File: config.mk
export PLATFORM = asap7
export DESIGN_NAME = branch_resolve_pipe_flat
export DESIGN_NICKNAME = d
export VERILOG_FILES = /design/src/rtl/branch_resolve_pipe_if.sv /design/src/rtl/branch_resolve_pipe.sv /design/src/flat_wrapper.sv
export SDC_FILE = /design/constraint.sdc
export NUM_CORES = 1
export LEC_CHECK = 0
export BUFFER_PORTS_ARGS = -buffer_cell BUFx4_ASAP7_75t_R
export CAP_MARGIN = 20
export CORE_MARGIN = 1.5
export CORE_UTILIZATION = 52
export CORNER = BC
export DETAILED_ROUTE_END_ITERATION = 8
export PLACE_DENSITY = 0.79
export SETUP_SLACK_MARGIN = 50.0
export SLEW_MARGIN = 30
export SYNTH_ARGS = -nofsm -noshare
export SYNTH_HDL_FRONTEND = slang
export SYNTH_SLANG_ARGS = --single-unit
export TNS_END_PERCENT = 50
File: constraint.sdc
# times in ps, capacitances in fF
create_clock -name clk -period 240 [get_ports clk]
set_input_delay 24 -clock clk [delete_from_list [all_inputs] [get_ports clk]]
set_output_delay 24 -clock clk [all_outputs]
set_load 5 [all_outputs]
File: src/rtl/branch_resolve_pipe_if.sv
// ----------------------------------------------------------------------------
// branch_resolve_pipe_if
//   Bundles the pipeline-facing signals of branch_resolve_pipe.
//   master : pipeline / hazard-unit side (drives D/E inputs, consumes results)
//   slave  : branch_resolve_pipe side
//   Signals:
//     branchD, pred_takeD, pcD, targetD : branch info from Decode
//     stallE, stallM, flushE            : hazard-unit controls
//     condE                             : actual condition resolved in Execute
//     branchM, pred_takeM, actual_takeM,
//     pcM                               : M-stage predictor feedback
//     mispredM, redirect_pcM            : mispredict indication and fix-up PC
//     flush_predD, flush_predE          : wrong-path flushes
//     branch_cnt, mispred_cnt           : saturating statistics
// ----------------------------------------------------------------------------
interface branch_resolve_pipe_if #(
  parameter int unsigned CNT_W = 32
);
  logic             branchD;
  logic             pred_takeD;
  logic [31:0]      pcD;
  logic [31:0]      targetD;
  logic             stallE;
  logic             stallM;
  logic             flushE;
  logic             condE;

  logic             branchM;
  logic             pred_takeM;
  logic             actual_takeM;
  logic [31:0]      pcM;
  logic             mispredM;
  logic [31:0]      redirect_pcM;
  logic             flush_predD;
  logic             flush_predE;
  logic [CNT_W-1:0] branch_cnt;
  logic [CNT_W-1:0] mispred_cnt;

  modport master (
    output branchD, pred_takeD, pcD, targetD, stallE, stallM, flushE, condE,
    input  branchM, pred_takeM, actual_takeM, pcM, mispredM, redirect_pcM,
           flush_predD, flush_predE, branch_cnt, mispred_cnt
  );

  modport slave (
    input  branchD, pred_takeD, pcD, targetD, stallE, stallM, flushE, condE,
    output branchM, pred_takeM, actual_takeM, pcM, mispredM, redirect_pcM,
           flush_predD, flush_predE, branch_cnt, mispred_cnt
  );
endinterface

File: src/rtl/branch_resolve_pipe.sv
// ----------------------------------------------------------------------------
// branch_resolve_pipe
//   Carries each branch's prediction from Decode through Execute into Memory,
//   resolves it in M, drives the wrong-path flush / PC redirect and keeps
//   saturating retired-branch and mispredict counters.
//   Ports:
//     clk  : clock, all state on the rising edge
//     rst  : synchronous active-high reset
//     bus  : branch_resolve_pipe_if.slave (see interface header)
//   Parameter:
//     CNT_W : width of branch_cnt / mispred_cnt (must match the interface)
// ----------------------------------------------------------------------------
module branch_resolve_pipe #(
  parameter int unsigned CNT_W = 32
) (
  input  logic                  clk,
  input  logic                  rst,
  branch_resolve_pipe_if.slave  bus
);

  // D/E register
  logic        validE_q,  validE_d;
  logic        predE_q,   predE_d;
  logic [31:0] pcE_q,     pcE_d;
  logic [31:0] targetE_q, targetE_d;

  // E/M register
  logic        branchM_q,   branchM_d;
  logic        predM_q,     predM_d;
  logic        actM_q,      actM_d;
  logic [31:0] pcM_q,       pcM_d;
  logic [31:0] targetM_q,   targetM_d;
  logic [31:0] pc4M_q,      pc4M_d;

  // Statistics
  logic [CNT_W-1:0] bcnt_q, bcnt_d;
  logic [CNT_W-1:0] mcnt_q, mcnt_d;

  logic mispred;
  logic retire;
  logic stall_de;

  assign mispred  = branchM_q & (predM_q ^ actM_q);
  assign retire   = branchM_q & ~bus.stallM;
  assign stall_de = bus.stallE | bus.stallM;

  // D/E next state: a mispredict squashes the E slot even when the D/E
  // register would otherwise be stalled, since whatever sits there is wrong-path.
  always_comb begin
    validE_d  = validE_q;
    predE_d   = predE_q;
    pcE_d     = pcE_q;
    targetE_d = targetE_q;
    if (mispred || bus.flushE) begin
      validE_d  = 1'b0;
      predE_d   = 1'b0;
      pcE_d     = '0;
      targetE_d = '0;
    end else if (!stall_de) begin
      validE_d  = bus.branchD;
      // Non-branches never carry a taken prediction.
      predE_d   = bus.branchD & bus.pred_takeD;
      pcE_d     = bus.pcD;
      targetE_d = bus.targetD;
    end
  end

  // E/M next state: stallM outranks the mispredict bubble so the resolved
  // branch stays visible in M (and keeps flushing) until it can retire.
  always_comb begin
    branchM_d = branchM_q;
    predM_d   = predM_q;
    actM_d    = actM_q;
    pcM_d     = pcM_q;
    targetM_d = targetM_q;
    pc4M_d    = pc4M_q;
    if (!bus.stallM) begin
      if (mispred) begin
        branchM_d = 1'b0;
        predM_d   = 1'b0;
        actM_d    = 1'b0;
        pcM_d     = '0;
        targetM_d = '0;
        pc4M_d    = '0;
      end else begin
        branchM_d = validE_q;
        predM_d   = predE_q;
        actM_d    = bus.condE & validE_q;
        pcM_d     = pcE_q;
        targetM_d = targetE_q;
        pc4M_d    = pcE_q + 32'd4;
      end
    end
  end

  // Counters advance only on the retiring edge, so a stalled branch is
  // counted once; both stick at all-ones.
  always_comb begin
    bcnt_d = bcnt_q;
    mcnt_d = mcnt_q;
    if (retire) begin
      if (bcnt_q != '1) bcnt_d = bcnt_q + 1'b1;
      if (mispred && (mcnt_q != '1)) mcnt_d = mcnt_q + 1'b1;
    end
  end

  always_ff @(posedge clk) begin
    if (rst) begin
      validE_q  <= 1'b0;
      predE_q   <= 1'b0;
      pcE_q     <= '0;
      targetE_q <= '0;
      branchM_q <= 1'b0;
      predM_q   <= 1'b0;
      actM_q    <= 1'b0;
      pcM_q     <= '0;
      targetM_q <= '0;
      pc4M_q    <= '0;
      bcnt_q    <= '0;
      mcnt_q    <= '0;
    end else begin
      validE_q  <= validE_d;
      predE_q   <= predE_d;
      pcE_q     <= pcE_d;
      targetE_q <= targetE_d;
      branchM_q <= branchM_d;
      predM_q   <= predM_d;
      actM_q    <= actM_d;
      pcM_q     <= pcM_d;
      targetM_q <= targetM_d;
      pc4M_q    <= pc4M_d;
      bcnt_q    <= bcnt_d;
      mcnt_q    <= mcnt_d;
    end
  end

  assign bus.branchM      = branchM_q;
  assign bus.pred_takeM   = predM_q;
  assign bus.actual_takeM = actM_q;
  assign bus.pcM          = pcM_q;
  assign bus.mispredM     = mispred;
  assign bus.redirect_pcM = actM_q ? targetM_q : pc4M_q;
  assign bus.flush_predD  = mispred;
  assign bus.flush_predE  = mispred;
  assign bus.branch_cnt   = bcnt_q;
  assign bus.mispred_cnt  = mcnt_q;

endmodule

File: src/flat_wrapper.sv
// flat-port wrapper written by rule: the top's interface ports become plain ports
module branch_resolve_pipe_flat 
#(
  parameter int unsigned CNT_W = 32
)
  (clk, rst, bus_branchD, bus_pred_takeD, bus_pcD, bus_targetD, bus_stallE, bus_stallM, bus_flushE, bus_condE, bus_branchM, bus_pred_takeM, bus_actual_takeM, bus_pcM, bus_mispredM, bus_redirect_pcM, bus_flush_predD, bus_flush_predE, bus_branch_cnt, bus_mispred_cnt);
  branch_resolve_pipe_if #(.CNT_W(CNT_W)) bus_i ();
  input  logic clk;
  input  logic rst;
  input wire logic [$bits(bus_i.branchD)-1:0] bus_branchD;
  input wire logic [$bits(bus_i.pred_takeD)-1:0] bus_pred_takeD;
  input wire logic [$bits(bus_i.pcD)-1:0] bus_pcD;
  input wire logic [$bits(bus_i.targetD)-1:0] bus_targetD;
  input wire logic [$bits(bus_i.stallE)-1:0] bus_stallE;
  input wire logic [$bits(bus_i.stallM)-1:0] bus_stallM;
  input wire logic [$bits(bus_i.flushE)-1:0] bus_flushE;
  input wire logic [$bits(bus_i.condE)-1:0] bus_condE;
  output wire logic [$bits(bus_i.branchM)-1:0] bus_branchM;
  output wire logic [$bits(bus_i.pred_takeM)-1:0] bus_pred_takeM;
  output wire logic [$bits(bus_i.actual_takeM)-1:0] bus_actual_takeM;
  output wire logic [$bits(bus_i.pcM)-1:0] bus_pcM;
  output wire logic [$bits(bus_i.mispredM)-1:0] bus_mispredM;
  output wire logic [$bits(bus_i.redirect_pcM)-1:0] bus_redirect_pcM;
  output wire logic [$bits(bus_i.flush_predD)-1:0] bus_flush_predD;
  output wire logic [$bits(bus_i.flush_predE)-1:0] bus_flush_predE;
  output wire logic [$bits(bus_i.branch_cnt)-1:0] bus_branch_cnt;
  output wire logic [$bits(bus_i.mispred_cnt)-1:0] bus_mispred_cnt;
  assign bus_i.branchD = bus_branchD;
  assign bus_i.pred_takeD = bus_pred_takeD;
  assign bus_i.pcD = bus_pcD;
  assign bus_i.targetD = bus_targetD;
  assign bus_i.stallE = bus_stallE;
  assign bus_i.stallM = bus_stallM;
  assign bus_i.flushE = bus_flushE;
  assign bus_i.condE = bus_condE;
  assign bus_branchM = bus_i.branchM;
  assign bus_pred_takeM = bus_i.pred_takeM;
  assign bus_actual_takeM = bus_i.actual_takeM;
  assign bus_pcM = bus_i.pcM;
  assign bus_mispredM = bus_i.mispredM;
  assign bus_redirect_pcM = bus_i.redirect_pcM;
  assign bus_flush_predD = bus_i.flush_predD;
  assign bus_flush_predE = bus_i.flush_predE;
  assign bus_branch_cnt = bus_i.branch_cnt;
  assign bus_mispred_cnt = bus_i.mispred_cnt;
  branch_resolve_pipe #(.CNT_W(CNT_W)) u_core (.clk(clk), .rst(rst), .bus(bus_i));
endmodule
# Word level (Yosys, flattened, before mapping)
# Index checks and enable logic that the tools add are counted.
[op_classes]
n_addsub = 3
n_eq_ne = 2
mux = 7
bitwise = 7
reduce_logical = 5
[ops]
columns = ["operator", "count"]
rows = [
  ["32-bit two-way mux", 4],
  ["32-bit by 1-bit adder with 32-bit output, second input constant", 2],
  ["32-bit != test, second input constant", 2],
  ["32-bit by 3-bit adder with 32-bit output, second input constant", 1],
  ["1-bit AND", 4],
  ["2-bit AND reduction", 2],
  ["1-bit two-way mux", 3],
  ["2-bit OR reduction", 1],
  ["1-bit logical AND", 1],
  ["1-bit logical OR", 1],
  ["1-bit inverter", 1],
  ["1-bit bitwise OR", 1],
  ["1-bit bitwise XOR", 1],
]
[word_totals]
ff_bits = 229
in_bits = 72
out_inout_bits = 134
word_cells = 36

# Longest topological paths before layout
# Gate-level depths: netlist of the first run.
[logic_depth]
word_depth = 4
depth_mapped = 8
depth_no_buf = 5

# Worst setup path after synthesis of the first run
# Ideal clock, no wire load.
[synth_timing]
kind = "register -> register"
start = "register u_core.bcnt_q[23], in the netlist u_core.bus.branch_cnt[23]"
end = "register u_core.bcnt_q[2], in the netlist u_core.bus.branch_cnt[2]"
setup_time_ps = 15.2
arrival_ps = 218.8
required_time_ps = 224.8
slack_ps = 6.0
path_stages_with_launch = 9
n_path_buf = 3
synth_period_minus_slack_ps = 234.0
cell_sequence = "DFFHQNx1 OR3x1 BUFx3 OR5x1 BUFx3 OA31x2 BUFx6f NAND2x1 AND3x2"
[synth_between]
elab_chain_len = 2
[synth_lines]
columns = ["element", "line_no", "rtl"]
rows = [
  ["start: declaration", "branch_resolve_pipe.sv:36", "logic [CNT_W-1:0] bcnt_q, bcnt_d;"],
  ["start signal: assignment", "branch_resolve_pipe.sv:132", "bcnt_q <= bcnt_d;"],
  ["32-bit != test", "branch_resolve_pipe.sv:102", "if (bcnt_q != '1) bcnt_d = bcnt_q + 1'b1;"],
  ["2-bit AND reduction (no source line)", "--", ""],
]
# Every way passes these cells.
# A chain may end at the register's enable or synchronous reset.

# Worst setup path in the final report of the first run
[layout_timing]
start = "register u_core.mcnt_q[7], in the netlist u_core.bus.mispred_cnt[7]"
end = "register u_core.mcnt_q[4], in the netlist u_core.bus.mispred_cnt[4]"
[layout_between]
elab_chain_len = 3
[layout_lines]
columns = ["element", "line_no", "rtl"]
rows = [
  ["start: declaration", "branch_resolve_pipe.sv:37", "logic [CNT_W-1:0] mcnt_q, mcnt_d;"],
  ["start signal: assignment", "branch_resolve_pipe.sv:133", "mcnt_q <= mcnt_d;"],
  ["32-bit != test", "branch_resolve_pipe.sv:103", "if (mispred && (mcnt_q != '1)) mcnt_d = mcnt_q + 1'b1;"],
  ["1-bit logical AND", "branch_resolve_pipe.sv:103", ""],
  ["2-bit AND reduction (no source line)", "--", ""],
]
# Every way passes these cells.

==> summary.md, run 1 <==
- complete, no violations — result of the run
- 345 — number of violations reported at the end of detailed-routing iteration 0
- 0 — DRC
- bus_pcD[8] — hold wc startpoint
- 184.2 sq um — placed cell areas
- 0% — fraction of synthesis flops using an asynchronous set or reset pin
- DFFHQNx1_ASAP7_75t_R — dominant cell type by area after synthesis
- 73 ps — clock latency on the worst-skew pair
- 227 — clock sink count
- 0 — Inserted Diodes
- 2.993 mW — post-layout total power
- 20.63 um — Chip Width
- 205 — number of I/O port buffers
- 51.45% — fraction of final layout cells sized beyond drive strength 1
- 166.5 nW — leakage power
- 38.22% — layout-stage area growth over the synthesis result
- 206 — Ports
- register — category of the worst setup path capture point
- register — kind of start point of the critical path
- u_core.bus.mispred_cnt[7]$_SDFFE_PP0P_ — launch instance of the worst register-to-register path
- done — TritonCTS clock tree
- 40.97% — share of synthesized area occupied by flip-flops and latches
- 1 — number of warnings printed during yosys synthesis
- true — unrepaired setup endpoints after global routing
- 1333 — syn nets
- 179.7 ps — actual slew at the worst max-slew pin
- 302 ps — critical path required time
- 7.454 — via-per-instance ratio
- input pin to register — path type of the worst min-delay path
- 6.080 ps — Final Skew
- 304.2 sq um — area of the core
- 229.0 ps — final critical-path required period
- DFFHQNx1_ASAP7_75t_R — Critical Path Slowest Stage Cell
- 3 — buffers from clock root to sink, at most
- 95.41% — share of the cycle needed by the critical path after routing
- 1261 — synthesized instance count
- 34 — Yosys cell types
- 0 — final slew viol count
- 0 — max-cap violations
- 291 ps — arrival time worst endpoint
- simple AND/OR/NAND/NOR gates — kind of cell with the highest combined delay on the critical path
- DFFHQNx1_ASAP7_75t_R — most instantiated flip-flop cell in the synthesis netlist
- 1 — total number of H-tree levels
- 0.5786 — placer congestion estimate
- 64 — Cell Rows
- BUFx4_ASAP7_75t_R — CTS Root Cell
- 5 — CP max FO
- DFFHQNx1_ASAP7_75t_R 41%, OA21x2_ASAP7_75t_R 6.8%, OR3x1_ASAP7_75t_R 6.3%, NAND2x1_ASAP7_75t_R 6.1%, OA211x2_ASAP7_75t_R 5.6% — dominant cells by area after synthesis
- 67 — maximum number of pins on one net before global-route repair
- 0 ps — Fin Setup TNS
- 13410 nW/um^2 — Power per Cell Area
- 12630 — via count of the first global-routing pass
- 6691 uV — VDD IR-drop max
- 45 ps — highest cell delay on the worst timing path
- 4 — number of search-and-repair iterations in the first detailed-routing pass
- 227 — Yosys reg bits
- 26 — total clock buffers created by CTS
- 11.70% — GRT Overall Usage
- 4367 MHz — Max Fclk
- 223.3 sq um — post-route cell area
- 0.1281 sq um — synthesized area per cell
- 161.5 sq um — Cell Area, Synth
- 0 — Final Hold Viols
- 3.517 ps — minimum hold slack
- 0 — total grt overflow
- u_core.bus.mispred_cnt[7]$_SDFFE_PP0P_ — Critical Path Source
- 13 ps — Reg clk slew, reported paths
- 2.399 um — Routed WL per cell
- 1815 — nets
- 6.638 mm — global-route wire length before repair
- 43.84% — worst slew margin relative to its limit
- 3 — Worst Path Buf+Inv
- 0 — residual antenna-violating net count after detailed routing
- 0 — Setup-failing EPs final
- 14070 — vias after detailed routing
- 53.11% — starting utilization of the core area
- 40.97% — fraction of synthesized cell area taken by the top area cell type
- register to register — Setup Crit Path Kind
- 2.733 mm — placed wire-length estimate after detailed placement
- 4.527 mm — Final Routed Wirelength
- 20.63 um — vertical die dimension
- 425.4 sq um — die area
- OR4x1 -> OR4x1 -> OA31x2 -> BUFx6f -> BUFx12f -> BUFx12f -> NAND3x2 -> AND3x1 — critical path, cell by cell
[report_power, final]
| group | internal, mW | total [mW] | switching [mW] |
|---|---|---|---|
| registers | 1.46 | 1.48 | 0.0229 |
| clock network | 0.640 | 1.15 | 0.512 |
| logic | 0.198 | 0.357 | 0.160 |
[worst reg2reg max path: stages (launching register included)]
cell and delay [ps]:
DFFHQNx1_ASAP7_75t_R 45, OR4x1_ASAP7_75t_R 35, OR4x1_ASAP7_75t_R 33, OA31x2_ASAP7_75t_R 25, BUFx6f_ASAP7_75t_R 18, BUFx12f_ASAP7_75t_R 16
BUFx12f_ASAP7_75t_R 13, NAND3x2_ASAP7_75t_R 12, AND3x1_ASAP7_75t_R 21
[registers in the layout (all words and copies together) (netlist names)]
signal and count:
u_core.bus.actual_takeM 1, u_core.bus.branchM 1, u_core.bus.branch_cnt 32, u_core.bus.mispred_cnt 32, u_core.bus.pcM 30, u_core.bus.pred_takeM 1, u_core.pc4M_q 32, u_core.pcE_q 32
u_core.predE_q 1, u_core.targetE_q 32, u_core.targetM_q 32, u_core.validE_q 1
[kinds of logic (layout without fill, tap and decap cells)]
| group | Yosys count | count (layout) | synth area share (%) |
|---|---|---|---|
| xor+xnor | 16 | 16 | 1.588 |
| simple gates | 490 | 491 | 28.13 |
| compound gates | 292 | 292 | 20.69 |
| flops | 227 | 227 | 40.97 |
| buf+inv | 236 | 733 | 8.619 |
[metrics by stage]
| stage | instances | utilization [%] | setup WS (ps) |
|---|---|---|---|
| 6_report | 1887 | 73.40 | 11.01 |
| 5_1_grt | 1887 | 73.40 | 4.173 |
| 4_1_cts | 1845 | 70.94 | 12.90 |
| 3_5_place_dp | 1545 | 60.55 | 12.61 |
| 3_3_place_gp | 1545 | 60.55 | 15.82 |
| 2_1_floorplan | 1261 | - | 11.62 |
[timing repair]
| item | CTS | global route |
|---|---|---|
| hold buffers | 184 | 17 |
| gates resized for setup | 148 | 63 |
| setup endpoints to repair | 143 | 292 |
| cloned | 11 | 15 |
| endpoints found under the hold margin | 74 | 17 |
| pin swaps | 40 | 47 |
| setup buffers | 61 | 10 |
[area by class of cell]
| class | count | area, sq um |
|---|---|---|
| inverters | 132 | 5.890 |
| flip-flops and latches | 227 | 66.25 |
| clock buffers | 44 | 6.284 |
| multi-input cells | 799 | 84.10 |
| repair buffers | 556 | 56.95 |
| fillers | 1267 | 80.90 |
| well taps | 128 | 3.732 |
| repair inverters | 1 | 0.08748 |
[cell usage in the layout, fill, tap and decap left out, types with 17 or more instances in the layout]
master	Yosys	final
BUFx6f_ASAP7_75t_R	6	65
BUFx2_ASAP7_75t_R	91	211
NAND2x1_ASAP7_75t_R	113	95
BUFx3_ASAP7_75t_R	6	85
INVx1_ASAP7_75t_R	132	130
DFFHQNx1_ASAP7_75t_R	227	223
BUFx8_ASAP7_75t_R	0	24
OA21x2_ASAP7_75t_R	107	107
OA211x2_ASAP7_75t_R	78	78
AO21x1_ASAP7_75t_R	32	32
NOR2x1_ASAP7_75t_R	102	96
BUFx12f_ASAP7_75t_R	0	26
OR4x1_ASAP7_75t_R	34	32
AND3x1_ASAP7_75t_R	30	30
NAND2x2_ASAP7_75t_R	3	21
AO32x1_ASAP7_75t_R	19	19
AOI21x1_ASAP7_75t_R	17	17
AND2x2_ASAP7_75t_R	28	27
BUFx4_ASAP7_75t_R	0	176
OR3x1_ASAP7_75t_R	117	113
[path summary, 6_finish.rpt]
| path | endpoint | slack, ps | depth (start not counted) |
|---|---|---|---|
| hold / removal | u_core.pcE_q[8]$_SDFFE_PP0N_ | 4 | 4 |
| setup / recovery | u_core.bus.mispred_cnt[4]$_SDFFE_PP0P_ | 11 | 8 |
| hold reg to reg | u_core.pc4M_q[17]$_SDFFE_PP0N_ | 35 | 1 |
| setup reg to reg | u_core.bus.mispred_cnt[4]$_SDFFE_PP0P_ | 11 | 8 |
[routing by layer]
layer | GRT usage, % | wire, um
M2 | 26.29 | 1533
M6 | 0 | 0
M5 | 2.821 | 173
M4 | 2.987 | 533
M3 | 24.54 | 2286
M7 | 0 | 0
[cell usage after synthesis (5+ instances only)]
cell type and n:
DFFHQNx1_ASAP7_75t_R 227, INVx1_ASAP7_75t_R 132, OR3x1_ASAP7_75t_R 117, NAND2x1_ASAP7_75t_R 113, OA21x2_ASAP7_75t_R 107, NOR2x1_ASAP7_75t_R 102
BUFx2_ASAP7_75t_R 91, OA211x2_ASAP7_75t_R 78, OR4x1_ASAP7_75t_R 34, AO21x1_ASAP7_75t_R 32, AND3x1_ASAP7_75t_R 30, AND2x2_ASAP7_75t_R 28
AO32x1_ASAP7_75t_R 19, AOI21x1_ASAP7_75t_R 17, OR2x2_ASAP7_75t_R 16, OR5x1_ASAP7_75t_R 15, NOR3x1_ASAP7_75t_R 14, XNOR2x2_ASAP7_75t_R 14
OAI21x1_ASAP7_75t_R 13, AND4x1_ASAP7_75t_R 10, AO31x2_ASAP7_75t_R 8, OAI22x1_ASAP7_75t_R 7, BUFx3_ASAP7_75t_R 6, BUFx6f_ASAP7_75t_R 6
AND5x1_ASAP7_75t_R 5, AOI211x1_ASAP7_75t_R 5
Note: power is estimated with default switching activity, not from simulation.
==> inputs of run 2 (changes only) <==
- CORE_UTILIZATION: 52 -> 60
- PLACE_DENSITY: 0.79 -> 0.85
- clock period: 240 -> 270 ps (I/O delays scaled with it)
==> summary.md, run 2 (synthesis gave the netlist of run 1 again) <==
- complete, no violations — result of the run
- BUFx6f -> INVx8 -> BUFx12f -> NAND2x1 -> OA21x2 -> BUFx6f — critical path, cell by cell
- 0.6035 — placer congestion estimate, +4.3%
- 1680 — nets, -7.4%
- primary output — category of the worst setup path capture point
- 4236 MHz — Max Fclk
- 87 — maximum number of pins on one net before global-route repair, +30%
- done — TritonCTS clock tree
- 6.111 mm — global-route wire length before repair, -7.9%
- 484 um — total M4 wirelength after detailed routing, -9.2%
- 66.25 sq um — register cell area after layout, unchanged
- 5.894 ps — Final Skew, -0.1864 ps
- 1175 — count of fill cells added during filler insertion, -7.3%
- 206 — Ports, unchanged
- 46.40% — worst slew margin relative to its limit, +2.6 points
- 12.00% — GRT Overall Usage, +0.29 points
- 11920 — via count of the first global-routing pass, -5.7%
- 205.7 sq um — post-route cell area, -7.9%
- buffers and inverters — kind of cell with the highest combined delay on the critical path
- 0 — DRC, unchanged
- 236.1 ps — final critical-path required period
- 8295 uV — VDD IR-drop max, +24%
- 243 ps — critical path required time, -59 ps
- 0 — Setup-failing EPs final, unchanged
- 28.28 ps — pre-CTS setup slack, +15.67 ps
- 7.569 — via-per-instance ratio, +1.5%
- 1 — total number of H-tree levels, unchanged
- 1.390 mm — detailed-routing wirelength on M2, -9.3%
- register to primary output — Setup Crit Path Kind
- 3 — buffers from clock root to sink, at most, unchanged
- 60.95% — starting utilization of the core area, +7.8 points
- BUFx6f_ASAP7_75t_R — most used cell, CP
- 0 — max-cap violations, unchanged
- 209 ps — arrival time worst endpoint, -82 ps
- 2.343 um — Routed WL per cell, -2.4%
- 0 — Inserted Diodes, unchanged
- 13190 — vias after detailed routing, -6.2%
- 12790 nW/um^2 — Power per Cell Area, -4.6%
- 19.41 um — vertical die dimension, -5.9%
- DFFHQNx1_ASAP7_75t_R — Critical Path Slowest Stage Cell
- true — unrepaired setup endpoints after global routing
- 4.083 mm — Final Routed Wirelength, -9.8%
- 0 — residual antenna-violating net count after detailed routing, unchanged
- 0 — total grt overflow, unchanged
- 27.32% — layout-stage area growth over the synthesis result
- 13 ps — Reg clk slew, reported paths, about the same
- input pin to register — path type of the worst min-delay path
- 2.068 mm — sum of M3 wire segment lengths after detailed routing, -9.5%
- 2.634 mm — placed wire-length estimate after detailed placement, -3.6%
- 0 ps — Fin Setup TNS, unchanged
- 171.5 ps — actual slew at the worst max-slew pin, -8.204 ps
- 26 — total clock buffers created by CTS, unchanged
- 227 — clock sink count, unchanged
- 60 — Cell Rows, -6.3%
- 42 ps — highest cell delay on the worst timing path, -3 ps
- 0 — final slew viol count, unchanged
- 205 — number of I/O port buffers, unchanged
- 8 — CP max FO, +3
- 144.3 nW — leakage power, -13%
- 4 — number of search-and-repair iterations in the first detailed-routing pass, unchanged
- 82.67 sq um — multi-input combinational cell area, -1.7%
- 265.1 sq um — area of the core, -13%
- register — kind of start point of the critical path
- 87.44% — share of the cycle needed by the critical path after routing
- 4 — Worst Path Buf+Inv, +1
- 0 — Final Hold Viols, unchanged
- 223 x DFFHQNx1_ASAP7_75t_R, 176 x BUFx4_ASAP7_75t_R, 157 x BUFx2_ASAP7_75t_R — most used cells in the layout excluding fill and tap cells
- 73 ps — clock latency on the worst-skew pair, about the same
- 33.91 ps — final worst-path setup slack, +22.90 ps
- 19.41 um — Chip Width, -5.9%
- M5 — top layer used by detailed routing
- 181.3 sq um — placed cell areas, -1.6%
- 330 — number of violations reported at the end of detailed-routing iteration 0, -4.3%
- 376.7 sq um — die area, -11%
- BUFx4_ASAP7_75t_R — CTS Root Cell
- DFFHQNx1_ASAP7_75t_R — most common cell after layout, fill and taps aside
- 46.15% — fraction of final layout cells sized beyond drive strength 1, -5.3 points
[run 2: cell types whose count changed in the layout (fill, tap and decap cells not counted), moves of 2 or more]
cell and delta:
BUFx2_ASAP7_75t_R -54, BUFx3_ASAP7_75t_R -39, BUFx12f_ASAP7_75t_R -21, BUFx6f_ASAP7_75t_R -20, NAND2x1_ASAP7_75t_R +9, NAND2x2_ASAP7_75t_R -9, NOR2x1_ASAP7_75t_R +5, NOR2x2_ASAP7_75t_R -5
BUFx4f_ASAP7_75t_R -4, NOR3x2_ASAP7_75t_R -3, NOR3x1_ASAP7_75t_R +2, OR3x1_ASAP7_75t_R +2, OR3x2_ASAP7_75t_R -2
[run 2: area by class of cell]
| type | instances | area share (%) |
|---|---|---|
| timing repair buffer | 419 | 19.79 |
| multi-input combinational | 799 | 40.19 |
| timing repair inverter | 3 | 0.1418 |
| clock buffer | 43 | 3.098 |
| sequential | 227 | 32.21 |
| inverter | 132 | 2.864 |
| tap | 120 | 1.701 |
[run 2: layer usage]
layer | global-route usage, % | vias to the layer above
M2 | 26.68 | 7015
M3 | 25.16 | 1023
M1 | - | 5001
M5 | 2.796 | 0
M6 | 0 | 0
M7 | 0 | -
M4 | 3.530 | 153
[run 2: through the flow]
| stage | power [mW] | util [%] | instances | hold WS (ps) |
|---|---|---|---|---|
| finish | 2.630 | 77.60 | 1743 | 3.121 |
| global route | 2.675 | 77.60 | 1743 | -0.2533 |
| CTS | 2.614 | 75.78 | 1713 | 0.9313 |
| detailed placement | 1.576 | 68.40 | 1513 | 34.80 |
| global placement | 1.575 | 68.40 | 1513 | 34.43 |
| floorplan | 1.515 | - | 1261 | 33.28 |
[run 2: worst register-to-register path, stage by stage (launching register included)]
cell                  delay [ps]
DFFHQNx1_ASAP7_75t_R          42
BUFx3_ASAP7_75t_R             16
XNOR2x2_ASAP7_75t_R           23
NOR2x2_ASAP7_75t_R            11
BUFx3_ASAP7_75t_R             18
BUFx3_ASAP7_75t_R             16
BUFx3_ASAP7_75t_R             29
OR3x1_ASAP7_75t_R             32
OA21x2_ASAP7_75t_R            14
NOR2x1_ASAP7_75t_R             8
[run 2: timing repair]
action / in CTS / in global routing
endpoints found under the hold margin: 79 / 9
cloned: 6 / 3
gates resized for setup: 46 / 65
setup buffers: 13 / 18
pin swaps: 3 / 9
hold buffers: 138 / 9
setup endpoints to repair: 75 / 177
[run 2: final timing paths]
path | from | to | slack (ps) | cells after the start
worst max-delay path | u_core.bus.actual_takeM$_SDFFE_PP0N_ | bus_redirect_pcM[9] | 34 | 6
worst min register to register | u_core.pc4M_q[25]$_SDFFE_PP0N_ | u_core.pc4M_q[25]$_SDFFE_PP0N_ | 35 | 1
worst min-delay path | bus_targetD[12] | u_core.targetE_q[12]$_SDFFE_PP0N_ | 3 | 4
worst max register to register | u_core.bus.actual_takeM$_SDFFE_PP0N_ | u_core.bus.pcM[21]$_SDFFE_PP0N_ | 47 | 9
[run 2: where the power goes]
part	internal [mW]	total, mW	switching, mW
logic	0.147	0.276	0.128
clock network	0.584	1.03	0.448
registers	1.30	1.32	0.0225
total	2.03	2.63	0.599
==> inputs of run 3 (changes only) <==
- ABC_AREA: not set -> 1
- CORE_UTILIZATION: 60 -> 40
- PLACE_DENSITY: 0.85 -> not set
==> summary.md, run 3 <==
- 0 — Inserted Diodes, unchanged
- 4 — number of search-and-repair iterations in the first detailed-routing pass, unchanged
- NOR2x1_ASAP7_75t_R — most numerous cell in the Yosys netlist
- 19.26% — complex-gate fraction of the synthesized area, -1.4 points
- 7.274 ps — Final Skew, +1.380 ps
- 91 — maximum number of pins on one net before global-route repair, +4.6%
- u_core.targetE_q[16]$_SDFFE_PP0N_ — Min-Delay Endpoint
- 0 — total grt overflow, unchanged
- 206 ps — arrival time worst endpoint, -3 ps
- 460.7 sq um — area of the core, +74%
- 227 — Yosys reg bits, unchanged
- 233.1 ps — final critical-path required period, -3.031 ps
- 2443 — count of fill cells added during filler insertion, +110%
- 49.29% — Finished Core Util, -28 points
- 9 — cells on worst reg2reg path, unchanged
- DFFHQNx1_ASAP7_75t_R 35%, NOR2x1_ASAP7_75t_R 13%, NAND2x1_ASAP7_75t_R 7.8%, AND2x2_ASAP7_75t_R 7.3%, AOI21x1_ASAP7_75t_R 7.2% — dominant cells by area after synthesis
- 1.860 mm — detailed-routing wirelength on M2, +34%
- 11960 nW/um^2 — Power per Cell Area, -6.5%
- 15 — total clock buffers created by CTS, -42%
- 36.94 ps — final worst-path setup slack, +3.031 ps
- 1570 — synthesized instance count, +25%
- 16 ps — Reg clk slew, reported paths, +4 ps
- 3 — Worst Path Buf+Inv, -1
- 197 — number of violations reported at the end of detailed-routing iteration 0, -40%
- 187.1 sq um — Cell Area, Synth, +16%
- 0% — fraction of synthesis flops using an asynchronous set or reset pin, unchanged
- 2.265 um — Routed WL per cell, -3.3%
- 227 — clock sink count, unchanged
- 24.63 um — vertical die dimension, +27%
- 0 — final slew viol count, unchanged
- 1 — number of warnings printed during yosys synthesis, unchanged
- 1999 — fin cells, +15%
- 86.32% — share of the cycle needed by the critical path after routing, -1.1 points
- DFFHQNx2_ASAP7_75t_R — Critical Path Slowest Stage Cell
- 8.737% — GRT Overall Usage, -3.3 points
- 0 ps — Fin Setup TNS, unchanged
- true — unrepaired setup endpoints after global routing
- register to primary output — Setup Crit Path Kind
- 0 — Setup-failing EPs final, unchanged
- 35.38% — share of synthesized area occupied by flip-flops and latches, -5.6 points
- 205 — number of I/O port buffers, unchanged
- 243 ps — critical path required time, about the same
- 40.68 ps — pre-CTS setup slack, +12.40 ps
- 124.3 ps — actual slew at the worst max-slew pin, -47.22 ps
- u_core.bus.mispred_cnt[7]$_SDFFE_PP0P_ — r2r endpoint
- 28 — Yosys cell types, -18%
- 0% — adder-cell area share of the yosys netlist, unchanged
- 3.020 ps — minimum hold slack, -0.1017 ps
- done — TritonCTS clock tree
- 151.0 nW — leakage power, +4.7%
- primary output — category of the worst setup path capture point
- 272 x NOR2x1_ASAP7_75t_R, 227 x DFFHQNx1_ASAP7_75t_R, 192 x INVx1_ASAP7_75t_R — most frequent cells after synthesis
- input pin to register — path type of the worst min-delay path
- 1 — total number of H-tree levels, unchanged
- 0 — DRC, unchanged
- 40.61% — starting utilization of the core area, -20 points
- 18 — CP max FO, +10
- BUFx6f -> BUFx12f -> NOR2x1 -> AO21x1 -> BUFx4 — critical path, cell by cell
- buffers and inverters — kind of cell with the highest combined delay on the critical path
- 3 — buffers from clock root to sink, at most, unchanged
- simple AND/OR/NAND/NOR gates — largest family of logic cells by synthesized area
- 44 ps — highest cell delay on the worst timing path, +2 ps
- 1905 — nets, +13%
- DFFHQNx1_ASAP7_75t_R — dominant cell type by area after synthesis
- 24.63 um — Chip Width, +27%
- 65 ps — clock latency on the worst-skew pair, -8 ps
- 2.914% — XOR/XNOR Fraction of Synth Area, +1.3 points
- complete, no violations — result of the run
- 6.938 mm — global-route wire length before repair, +14%
- bus_targetD[16] — hold wc startpoint
- 0.5502 — placer congestion estimate, -8.8%
- 334 um — total M4 wirelength after detailed routing, -31%
- 606.5 sq um — die area, +61%
- u_core.bus.mispred_cnt[1]$_SDFFE_PP0P_ — launch instance of the worst register-to-register path
- 4.527 mm — Final Routed Wirelength, +11%
- register — kind of start point of the critical path
- 0 — max-cap violations, unchanged
- 35.38% — fraction of synthesized cell area taken by the top area cell type, -5.6 points
- 2.191 mm — sum of M3 wire segment lengths after detailed routing, +5.9%
- 8012 uV — VDD IR-drop max, -3.4%
- 13430 — vias after detailed routing, +1.8%
- 206 — Ports, unchanged
- 33.35% — fraction of final layout cells sized beyond drive strength 1, -13 points
- 0 — Final Hold Viols, unchanged
- 54 ps — r2r setup slk, +7 ps
- 79 — Cell Rows, +32%
- 4 — Hold Crit Depth, unchanged
- 3.353 mm — placed wire-length estimate after detailed placement, +27%
- 1873 — DP Cell Count, +24%
- 4291 MHz — Max Fclk, +1.3%
- 0 — residual antenna-violating net count after detailed routing, unchanged
- 12750 — via count of the first global-routing pass, +7.0%
- 34.40% — simple-gate share of the synthesized area, +6.3 points
- DFFHQNx1_ASAP7_75t_R — most instantiated flip-flop cell in the synthesis netlist
- 1642 — syn nets, +23%
- 21.37% — layout-stage area growth over the synthesis result
- BUFx8_ASAP7_75t_R — CTS Root Cell
- 61.15% — worst slew margin relative to its limit, +15 points
- 0.1192 sq um — synthesized area per cell, -7.0%
- 258 x NOR2x1_ASAP7_75t_R, 217 x DFFHQNx1_ASAP7_75t_R, 187 x INVx1_ASAP7_75t_R — most used cells in the layout excluding fill and tap cells
- 6.718 — via-per-instance ratio, -11%
- NOR2x1_ASAP7_75t_R — most common cell after layout, fill and taps aside
==> run 3: worst register-to-register path: stages (launching register included) <==
cell and delay [ps]:
DFFHQNx1_ASAP7_75t_R 47, NOR2x2_ASAP7_75t_R 18, NAND2x2_ASAP7_75t_R 19, NOR2x2_ASAP7_75t_R 18, NAND2x2_ASAP7_75t_R 15, NOR2x2_ASAP7_75t_R 12, AOI21x1_ASAP7_75t_R 21, BUFx4_ASAP7_75t_R 35
NAND2x1_ASAP7_75t_R 12, AOI21x1_ASAP7_75t_R 9
==> run 3: what timing repair did <==
item	4_1_cts	5_1_grt
endpoints found under the hold margin	84	1
setup endpoints to repair	83	194
hold buffers	71	1
setup buffers	4	21
pin swaps	2	5
gates resized for setup	60	43
gates cloned	2	2
==> run 3: report_power, final <==
| part | internal [mW] | switching [mW] | total (mW) |
|---|---|---|---|
| registers | 1.29 | 0.0153 | 1.30 |
| logic | 0.110 | 0.123 | 0.233 |
| clock network | 0.678 | 0.503 | 1.18 |
==> run 3: logic make-up after synthesis <==
logic type / count (synthesis)
xor+xnor: 34
compound gates: 329
simple gates: 698
buf+inv: 282
flops: 227
==> run 3: how the worst max path moves through the flow <==
| stage | startpoint | end | slack (ps) | cells past startpoint |
|---|---|---|---|---|
| finish | u_core.bus.actual_takeM$_SDFFE_PP0N_ | bus_redirect_pcM[9] | 37 | 5 |
| global placement | u_core.bus.branch_cnt[0]$_SDFFE_PP0P_ | u_core.bus.branch_cnt[28]$_SDFFE_PP0P_ | 44 | 9 |
| global route | u_core.bus.actual_takeM$_SDFFE_PP0N_ | bus_redirect_pcM[1] | 34 | 5 |
| floorplan | u_core.bus.mispred_cnt[0]$_SDFFE_PP0P_ | u_core.bus.mispred_cnt[23]$_SDFFE_PP0P_ | 50 | 9 |
| detailed placement | u_core.bus.branch_cnt[0]$_SDFFE_PP0P_ | u_core.bus.branch_cnt[24]$_SDFFE_PP0P_ | 41 | 9 |
| CTS | u_core.bus.actual_takeM$_SDFFE_PP0N_ | bus_redirect_pcM[15] | 41 | 4 |
==> run 3: final cells by class <==
cell class                      instances  area [sq um]  area share (%)
Clock buffer                           21         6.313           2.780
Clock inverter                          4        0.6269          0.2761
Inverter                              196         8.777           3.865
Multi-Input combinational cell       1061         107.2           47.20
Sequential cell                       227         66.34           29.21
Tap cell                              158         4.607           2.029
Timing Repair Buffer                  332         33.24           14.64
==> run 3: metrics by stage <==
stage	area [sq um]	power, mW
2_1_floorplan	187.7	1.492
3_3_place_gp	209.4	1.553
3_5_place_dp	209.4	1.553
4_1_cts	223.7	2.734
5_1_grt	227.1	2.778
6_report	227.1	2.715
==> run 3: routing by layer <==
layer / part of all wire [%] / global-route usage, %
M5: 3.1 / 1.747
M2: 41 / 20.19
M6: 0 / 0
M3: 48 / 18.04
M7: 0 / 0
M4: 7.4 / 2.409
